--- src/rtl/logic_gates_seq.sv ---
// Clocked six-gate logic demo: synchronised switch operands, debounced op stepping,
// registered result/LED outputs and a one-cycle strobe whenever the result changes.
module logic_gates_seq #(
    parameter int WIDTH           = 1,
    parameter int SYNC_STAGES     = 2,
    parameter int DEBOUNCE_CYCLES = 120000
) (
    input  logic             clk,
    input  logic             rst_n,
    input  logic [WIDTH-1:0] x0,
    input  logic [WIDTH-1:0] x1,
    input  logic             btn_next,
    output logic [2:0]       op,
    output logic [WIDTH-1:0] result,
    output logic [5:0]       leds,
    output logic             changed,
    output logic [1:0]       dbg_state
);
    localparam int CW = $clog2(DEBOUNCE_CYCLES + 1);
    localparam logic [CW-1:0] CNT_LAST = CW'(DEBOUNCE_CYCLES - 1);

    typedef enum logic [1:0] {
        IDLE        = 2'd0,
        CHK_PRESS   = 2'd1,
        HELD        = 2'd2,
        CHK_RELEASE = 2'd3
    } state_t;

    logic [SYNC_STAGES-1:0][WIDTH-1:0] r_x0_sync;
    logic [SYNC_STAGES-1:0][WIDTH-1:0] r_x1_sync;
    logic [SYNC_STAGES-1:0]            r_btn_sync;

    state_t          r_state;
    state_t          w_state_nxt;
    logic [CW-1:0]   r_cnt;
    logic [CW-1:0]   w_cnt_nxt;
    logic            w_step;
    logic            r_step;
    logic [2:0]      r_op;
    logic [WIDTH-1:0] r_result;
    logic [5:0]      r_leds;
    logic            r_changed;

    logic [WIDTH-1:0] w_x0;
    logic [WIDTH-1:0] w_x1;
    logic             w_btn;
    logic [WIDTH-1:0] w_result;
    logic [5:0]       w_leds;

    // Each bit gets its own flop chain; no multi-bit coherence is attempted.
    always_ff @(posedge clk or negedge rst_n) begin
        if (!rst_n) begin
            r_x0_sync  <= '0;
            r_x1_sync  <= '0;
            r_btn_sync <= '0;
        end else begin
            r_x0_sync  <= {r_x0_sync[SYNC_STAGES-2:0], x0};
            r_x1_sync  <= {r_x1_sync[SYNC_STAGES-2:0], x1};
            r_btn_sync <= {r_btn_sync[SYNC_STAGES-2:0], btn_next};
        end
    end

    assign w_x0  = r_x0_sync[SYNC_STAGES-1];
    assign w_x1  = r_x1_sync[SYNC_STAGES-1];
    assign w_btn = r_btn_sync[SYNC_STAGES-1];

    always_ff @(posedge clk or negedge rst_n) begin
        if (!rst_n) begin
            r_state <= IDLE;
            r_cnt   <= '0;
            r_step  <= 1'b0;
        end else begin
            r_state <= w_state_nxt;
            r_cnt   <= w_cnt_nxt;
            r_step  <= w_step;
        end
    end

    // A press is accepted once; the release must also be stable before re-arming.
    always_comb begin
        w_state_nxt = r_state;
        w_cnt_nxt   = r_cnt;
        w_step      = 1'b0;
        case (r_state)
            IDLE: begin
                if (w_btn) begin
                    w_cnt_nxt   = '0;
                    w_state_nxt = CHK_PRESS;
                end
            end
            CHK_PRESS: begin
                if (!w_btn) begin
                    w_state_nxt = IDLE;
                end else if (r_cnt == CNT_LAST) begin
                    w_state_nxt = HELD;
                    w_step      = 1'b1;
                end else begin
                    w_cnt_nxt = r_cnt + CW'(1);
                end
            end
            HELD: begin
                if (!w_btn) begin
                    w_cnt_nxt   = '0;
                    w_state_nxt = CHK_RELEASE;
                end
            end
            CHK_RELEASE: begin
                if (w_btn) begin
                    w_state_nxt = HELD;
                end else if (r_cnt == CNT_LAST) begin
                    w_state_nxt = IDLE;
                end else begin
                    w_cnt_nxt = r_cnt + CW'(1);
                end
            end
            default: w_state_nxt = IDLE;
        endcase
    end

    always_comb begin
        w_result = '0;
        case (r_op)
            3'd0:    w_result = w_x0 & w_x1;
            3'd1:    w_result = w_x0 | w_x1;
            3'd2:    w_result = ~(w_x0 & w_x1);
            3'd3:    w_result = ~(w_x0 | w_x1);
            3'd4:    w_result = w_x0 ^ w_x1;
            3'd5:    w_result = ~(w_x0 ^ w_x1);
            default: w_result = '0;
        endcase
    end

    assign w_leds = {~(w_x0[0] ^ w_x1[0]), w_x0[0] ^ w_x1[0], ~(w_x0[0] | w_x1[0]),
                     ~(w_x0[0] & w_x1[0]), w_x0[0] | w_x1[0], w_x0[0] & w_x1[0]};

    always_ff @(posedge clk or negedge rst_n) begin
        if (!rst_n) begin
            r_op      <= 3'd0;
            r_result  <= '0;
            r_leds    <= '0;
            r_changed <= 1'b0;
        end else begin
            if (r_step) begin
                r_op <= (r_op == 3'd5) ? 3'd0 : r_op + 3'd1;
            end
            r_result  <= w_result;
            r_leds    <= w_leds;
            r_changed <= (w_result != r_result);
        end
    end

    assign op        = r_op;
    assign result    = r_result;
    assign leds      = r_leds;
    assign changed   = r_changed;
    assign dbg_state = r_state;
endmodule

--- config.mk ---
export PLATFORM = ihp-sg13g2
export DESIGN_NAME = logic_gates_seq
export DESIGN_NICKNAME = d
export VERILOG_FILES = /design/src/rtl/logic_gates_seq.sv
export SDC_FILE = /design/constraint.sdc
export NUM_CORES = 1
export LEC_CHECK = 0
export BUFFER_PORTS_ARGS = -buffer_cell sg13g2_buf_2
export CAP_MARGIN = 5
export CELL_PAD_IN_SITES_DETAIL_PLACEMENT = 1
export CELL_PAD_IN_SITES_GLOBAL_PLACEMENT = 1
export CORE_MARGIN = 30
export CORE_UTILIZATION = 42
export DETAILED_ROUTE_END_ITERATION = 6
export GPL_ROUTABILITY_DRIVEN = 0
export PLACE_DENSITY_LB_ADDON = 0.1
export SLEW_MARGIN = 20
export SYNTH_ARGS = -nofsm -noshare
export SYNTH_HDL_FRONTEND = slang
export SYNTH_SLANG_ARGS = --single-unit
export TNS_END_PERCENT = 100
--- constraint.sdc ---
create_clock -name clk -period 1.3 [get_ports clk]
set_clock_uncertainty 0.2 [all_clocks]
set_input_delay 0.26 -clock clk [delete_from_list [all_inputs] [get_ports clk]]
set_output_delay 0.26 -clock clk [all_outputs]
set_load 0.005 [all_outputs]
==> results.sh, run 1 <==
export IMPL_min_delay_path_class="reg -> reg"
export IMPL_syn_avg_cell_area_sq_um=19.4
export IMPL_synth_xor_xnor_area_share_pct=6.39
export IMPL_yosys_area_top_type="dfrbpq_1"
export IMPL_post_synth_instance_area_sq_um=2950
export IMPL_max_slew_worst_pin_slew_ns=0.244
export IMPL_fmax_mhz=737
export IMPL_tritoncts_clock_tree="done"
export IMPL_vias_cell=5.82
export IMPL_grtUsageTotal_pct=3.77
export IMPL_setup_viol=6
export IMPL_grt_start_max_net_pins=9
export IMPL_timing_hold_worst_path_depth=0
export IMPL_reg2reg_to="r_cnt[11]"
export IMPL_drt_first_pass_iters=4
export IMPL_final_common_cell="dfrbpq_1"
export IMPL_finalInstanceArea_sq_um=3670
export IMPL_fin_ws_ns=-0.0574
export IMPL_n_fill_cell=451
export IMPL_design_die_area_sq_um=20700
export IMPL_worst_ir_drop_vdd_mv=7.37
export IMPL_floorplan_io_pins=18
export IMPL_finalPower_uw=2190
export IMPL_sequential_cell_area_sq_um=1810
export IMPL_ys_warn_count=1
export IMPL_grt_pass1_wl_um=8320
export IMPL_synth_compound_area_share_pct=8.17
export IMPL_number_of_max_fanout_violations_in_the_final_report=0
export IMPL_multi_input_area_sq_um=1060
export IMPL_commonest_cells_after_routing_fill_and_taps_aside="dfrbpq_1 (36), buf_2 (23), buf_1 (21)"
export IMPL_crit_path_end_kind="flop"
export IMPL_num_rows=22
export IMPL_synth_simple_gate_area_share_pct=18.4
export IMPL_worst_r2r_cell_count=6
export IMPL_synth_cells=152
export IMPL_placement_setup_worst_slack_ns=-0.0845
export IMPL_top_fanout_value_on_the_critical_path=4
export IMPL_hold_violations=0
export IMPL_chipHeight_um=144
export IMPL_grt_antenna_before_repair=0
export IMPL_powerDensity_nw_per_um2=596
export IMPL_post_synth_mux_area_share_pct=1.23
export IMPL_synth_lib_cells_used_distinct=29
export IMPL_syn2layout_area_growth_pct=24.3
export IMPL_required_ns=1.20
export IMPL_cts_root_buf="buf_4"
export IMPL_antenna_cells=0
export IMPL_timing_final_crit_share_pct=104
export IMPL_drcViolationCount=0
export IMPL_drv_slew=0
export IMPL_timing_rr_start="r_cnt[1]"
export IMPL_power_leakage_uw=0.206
export IMPL_clock_sink_count=37
export IMPL_dr_first_iter_drc_count=54
export IMPL_synth_comb_area_leader="simple AND/OR/NAND/NOR gates"
export IMPL_timing_max_cap_violations=0
export IMPL_crit_end="r_cnt[11]"
export IMPL_fp_dieW_um=144
export IMPL_ys_seq_area_share_pct=61.4
export IMPL_rsz_0062_raised_after_global_routing="true"
export IMPL_totalWireLength_um=5450
export IMPL_post_drt_wl_per_cell_um=25.4
export IMPL_port_buffers=17
export IMPL_type_of_the_setup_path_with_the_least_slack="reg -> reg"
export IMPL_violations="negative setup slack"
export IMPL_cts_buffers=9
export IMPL_cts_max_path_bufs=2
export IMPL_fin_nets=219
export IMPL_overflow_left_after_global_routing=0
export IMPL_drt_antenna_violating_nets=0
export IMPL_floorplan_core_area_sq_um=6950
export IMPL_place_detailed_hpwl_um=4070
export IMPL_outcome="finished with violations"
export IMPL_post_synth_main_area_contributors="dfrbpq_1 (61%), xor2_1 (5.4%), nor2_1 (3.9%)"
export IMPL_setup_worst_path_start="r_cnt[1]"
export IMPL_cp_start_kind="flop"
export IMPL_synthDominantCellAreaShare_pct=61.4
export IMPL_clkTransAtPathRegs_ns=0.04
export IMPL_setup_reg_to_reg_worst_slack_ns=-0.06
export IMPL_clkLatencyLatePin_ns=0.22
export IMPL_first_global_vias=1314
export IMPL_post_synthesis_register_bit_count=37
export IMPL_number_of_h_tree_levels=3
export IMPL_syn_num_nets=157
export IMPL_cp_arrival_ns=1.26
export IMPL_max_slew_margin_rel_pct=90.3
export IMPL_dr_total_vias=1251
export IMPL_drive_above_1_share_pct=24.2
export IMPL_effective_utilization_at_floorplan_pct=42.5
export IMPL_layout_min_cycle_time_ns=1.36
export IMPL_placed_area_sq_um=3260
export IMPL_tapcell_inserted=0
state kept, by name, summed over array words and instances, names as in the netlist:
| register | count |
|---|---|
| r_x0_sync | 1 |
| r_btn_sync | 2 |
| w_x0 | 1 |
| leds | 6 |
| w_x1 | 1 |
| op | 3 |
| dbg_state | 2 |
| r_x1_sync | 1 |
| r_step | 1 |
| changed | 1 |
| result | 1 |
| r_cnt | 17 |
worst min-delay path by stage:
stage,startpoint,slack [ns],to
after CTS,r_btn_sync[0],0.007,r_btn_sync[1]
after detailed placement,r_x1_sync[0],-0.01,w_x1
after global placement,r_x0_sync[0],-0.02,w_x0
after global routing,r_btn_sync[0],0.01,r_btn_sync[1]
after floorplan,r_btn_sync[0],-0.02,r_btn_sync[1]
final,r_btn_sync[0],0.003,r_btn_sync[1]
final cells by class:
cell class	count	share of cell area, %
multi-input cells	99	28.8
clock inverters	3	0.445
inverters	12	1.83
flip-flops and latches	37	49.5
repair buffers	55	15.9
clock buffers	9	3.56
where the power goes:
part           total (uW)  switching (uW)  internal, uW
registers            1570            10.3          1560
clock network         523             262           260
logic                89.9            49.9          39.9
total                2190             322          1860
worst max-delay path, stage by stage, from the launching register on:
cell	delay (ns)
dfrbpq_2	0.20
and4_2	0.19
and4_2	0.22
buf_8	0.10
nand4_1	0.13
xor2_1	0.14
nor2_1	0.06
synth_stat cells, drive strengths merged:
master / number
nand4: 4
buf: 4
mux2: 2
a21oi: 8
a22oi: 3
a221oi: 2
and4: 3
dfrbpq: 37
or3: 1
nor4: 1
nand2b: 3
xor2: 11
nand3b: 1
inv: 12
o21ai: 9
or2: 2
nand3: 6
a21o: 2
nand2: 12
xnor2: 2
nor3: 7
and2: 3
or4: 1
nor2: 16
metrics by stage:
stage	hold slack (ns)	utilization, %	cells	TNS (ns)
final	0.00272	52.8	215	-0.173
after global routing	0.0128	52.8	215	-0.973
after CTS	0.00710	51.1	212	-0.223
after detailed placement	-0.0139	46.9	194	-0.286
after global placement	-0.0152	46.9	194	-0.0799
after floorplan	-0.0164	-	152	0
timing repair:
item | 4_1_cts | 5_1_grt
endpoints found under the hold margin | 5 | 0
setup buffers | 1 | 3
gates resized for setup | 10 | 15
gates cloned | 0 | 0
setup endpoints to repair | 13 | 20
hold buffers | 5 | 0
pin swaps | 6 | 5
layer usage:
layer	track usage [%]	routed length (um)	vias up
Metal5	0	0	-
Metal4	0	10	0
Metal3	5.76	2220	4
Metal2	9.79	3220	568
Metal1	-	-	679
cell families after synthesis:
group / count (synthesis)
AOI/OAI and AO/OA: 24
xor gates and xnor gates: 13
buffers and inverters: 16
DFF: 37
muxes: 2
and+or+nand+nor: 60
Note: power is estimated with default switching activity, not from simulation.
==> run 2, diff against run 1 <==
CORE_UTILIZATION = 50   (was 42)
GPL_ROUTABILITY_DRIVEN = default   (was 0)
GPL_TIMING_DRIVEN = 0   (was default)
clock period = 1.68 ns   (was 1.3 ns; I/O delays follow)
==> results.sh, run 2 (same netlist as run 1, synthesis figures left out) <==
export IMPL_outcome="finished, final reports clean"
export IMPL_drt_antenna_violating_nets=0
export IMPL_place_detailed_hpwl_um=3990
export IMPL_effective_utilization_at_floorplan_pct=51.2
export IMPL_n_fill_cell=366
export IMPL_layout_min_cycle_time_ns=1.58
export IMPL_timing_max_cap_violations=0
export IMPL_drv_slew=0
export IMPL_rsz_0062_raised_after_global_routing="false"
export IMPL_overflow_left_after_global_routing=0
export IMPL_floorplan_io_pins=18
export IMPL_hold_violations=0
export IMPL_setup_viol=0
export IMPL_top_fanout_value_on_the_critical_path=8
export IMPL_number_of_max_fanout_violations_in_the_final_report=0
export IMPL_fin_nets=206
export IMPL_floorplan_core_area_sq_um=5770
export IMPL_max_slew_margin_rel_pct=90.2
export IMPL_max_slew_worst_pin_slew_ns=0.245
export IMPL_tritoncts_clock_tree="done"
export IMPL_crit_path_end_kind="flop"
export IMPL_dr_total_vias=1217
export IMPL_clock_sink_count=37
export IMPL_wl_metal3_um=2240
export IMPL_commonest_cells_after_routing_fill_and_taps_aside="dfrbpq_1 (37), buf_2 (19), nor2_1 (16), buf_1 (16), inv_1 (15)"
export IMPL_largest_register="r_cnt"
export IMPL_cts_max_path_bufs=2
export IMPL_worst_ir_drop_vdd_mv=5.06
export IMPL_cp_start_kind="flop"
export IMPL_chipHeight_um=137
export IMPL_slowest_stage_delay_cp_ns=0.26
export IMPL_design_die_area_sq_um=18700
export IMPL_critical_path_most_common_cell="buf_1"
export IMPL_first_global_vias=1267
export IMPL_final_util_pct=60.0
export IMPL_tapcell_inserted=0
export IMPL_antenna_cells=0
export IMPL_syn2layout_area_growth_pct=17.2
export IMPL_grt_pass1_wl_um=8340
export IMPL_required_ns=1.56
export IMPL_totalWireLength_um=5300
export IMPL_wirelength_metal2_um=2990
export IMPL_number_of_h_tree_levels=3
export IMPL_route_metal4_wl_um=64
export IMPL_grt_antenna_before_repair=0
export IMPL_fmax_mhz=633
export IMPL_final_common_cell="dfrbpq_1"
export IMPL_drt_first_pass_iters=4
export IMPL_placer_congestion=0.501
export IMPL_dr_first_iter_drc_count=78
export IMPL_num_rows=20
export IMPL_fp_dieW_um=137
export IMPL_clkLatencyLatePin_ns=0.22
export IMPL_port_buffers=17
export IMPL_clkTransAtPathRegs_ns=0.04
export IMPL_grt_start_max_net_pins=9
export IMPL_min_delay_path_class="reg -> reg"
export IMPL_largest_register_ff_count=17
export IMPL_aggregate_negative_setup_slack_ns=0
export IMPL_powerDensity_nw_per_um2=485
export IMPL_drive_above_1_share_pct=16.8
export IMPL_cp_arrival_ns=1.46
export IMPL_vias_cell=6.02
export IMPL_cts_root_buf="buf_4"
export IMPL_cp_slowest_cell="or4_1"
export IMPL_type_of_the_setup_path_with_the_least_slack="reg -> reg"
export IMPL_drcViolationCount=0
export IMPL_worstPathCellList="buf_8 -> buf_1 -> nand4_1 -> or4_1 -> nor3_2 -> buf_1 -> nand3b_1 -> a221oi_1"
export IMPL_cts_buffers=9
export IMPL_timing_final_crit_share_pct=94.1
export IMPL_power_leakage_uw=0.143
export IMPL_post_drt_wl_per_cell_um=26.2
export IMPL_grtUsageTotal_pct=3.97
## run 2: cell types whose count changed in the layout (fill, tap and decap cells not counted), moves of 3 or more
cell | previous run | this run
buf_1 | 21 | 16
buf_2 | 23 | 19
buf_8 | 6 | 2
nor2_1 | 13 | 16
nor2_2 | 3 | 0
nor3_1 | 2 | 5
nor3_2 | 5 | 2
## run 2: critical path: cells and delay by family, from the launching register on
family / cells / cell delay (ns)
AND/OR/NAND/NOR: 4 / 0.64
AO/OA/AOI/OAI: 1 / 0.07
buffers and inverters: 3 / 0.35
flip-flops: 1 / 0.19
## run 2: cell type report
cell class                      instances  area [sq um]  share of cell area (%)
Sequential cell                        37          1810                    52.4
Multi-Input combinational cell         99          1020                    29.4
Timing Repair Buffer                   38           354                    10.2
Clock buffer                            9           131                    3.78
Inverter                               12          65.3                    1.89
Buffer                                  4          63.5                    1.84
Clock inverter                          3          16.3                   0.472
## run 2: power by group
part           switching [uW]  internal [uW]  total [uW]
registers                9.40           1210        1220
logic                    39.0           28.7        67.7
clock network             192            201         393
## run 2: stage by stage
stage	worst slack, ns	cells	instance area (sq um)	hold slack (ns)	total power (uW)
after global placement	0.242	169	3110	-0.0143	1280
after floorplan	0.365	152	2950	-0.0164	1250
after global routing	0.0317	202	3460	0.00627	1730
after detailed placement	0.0818	181	3190	-0.0137	1290
after CTS	0.0642	198	3420	0.00357	1690
final	0.0998	202	3460	0.000388	1680
## run 2: timing repair
action	in CTS	in global routing
resized for setup	0	2
hold endpoints to repair	5	0
setup buffers	0	4
endpoints found under the setup margin	0	4
hold buffers	5	0
## run 2: final timing paths
check | cells after the start | endpoint | slack (ns) | start
min | 0 | w_x0 | 0.0004 | r_x0_sync[0]
min reg2reg | 0 | w_x0 | 0.0004 | r_x0_sync[0]
min in group asynchronous | 2 | r_cnt[10] | 0.33 | rst_n
max | 8 | r_cnt[1] | 0.1 | r_cnt[7]
max reg2reg | 8 | r_cnt[1] | 0.1 | r_cnt[7]
max in group asynchronous | 4 | dbg_state[1] | 0.44 | rst_n
## run 2: routing by layer
metal	vias to the layer above	global-route usage [%]	share of wire [%]
Metal5	-	0	0
Metal3	14	6.01	42
Metal4	0	0	1.2
Metal1	645	-	-
Metal2	558	10.4	57
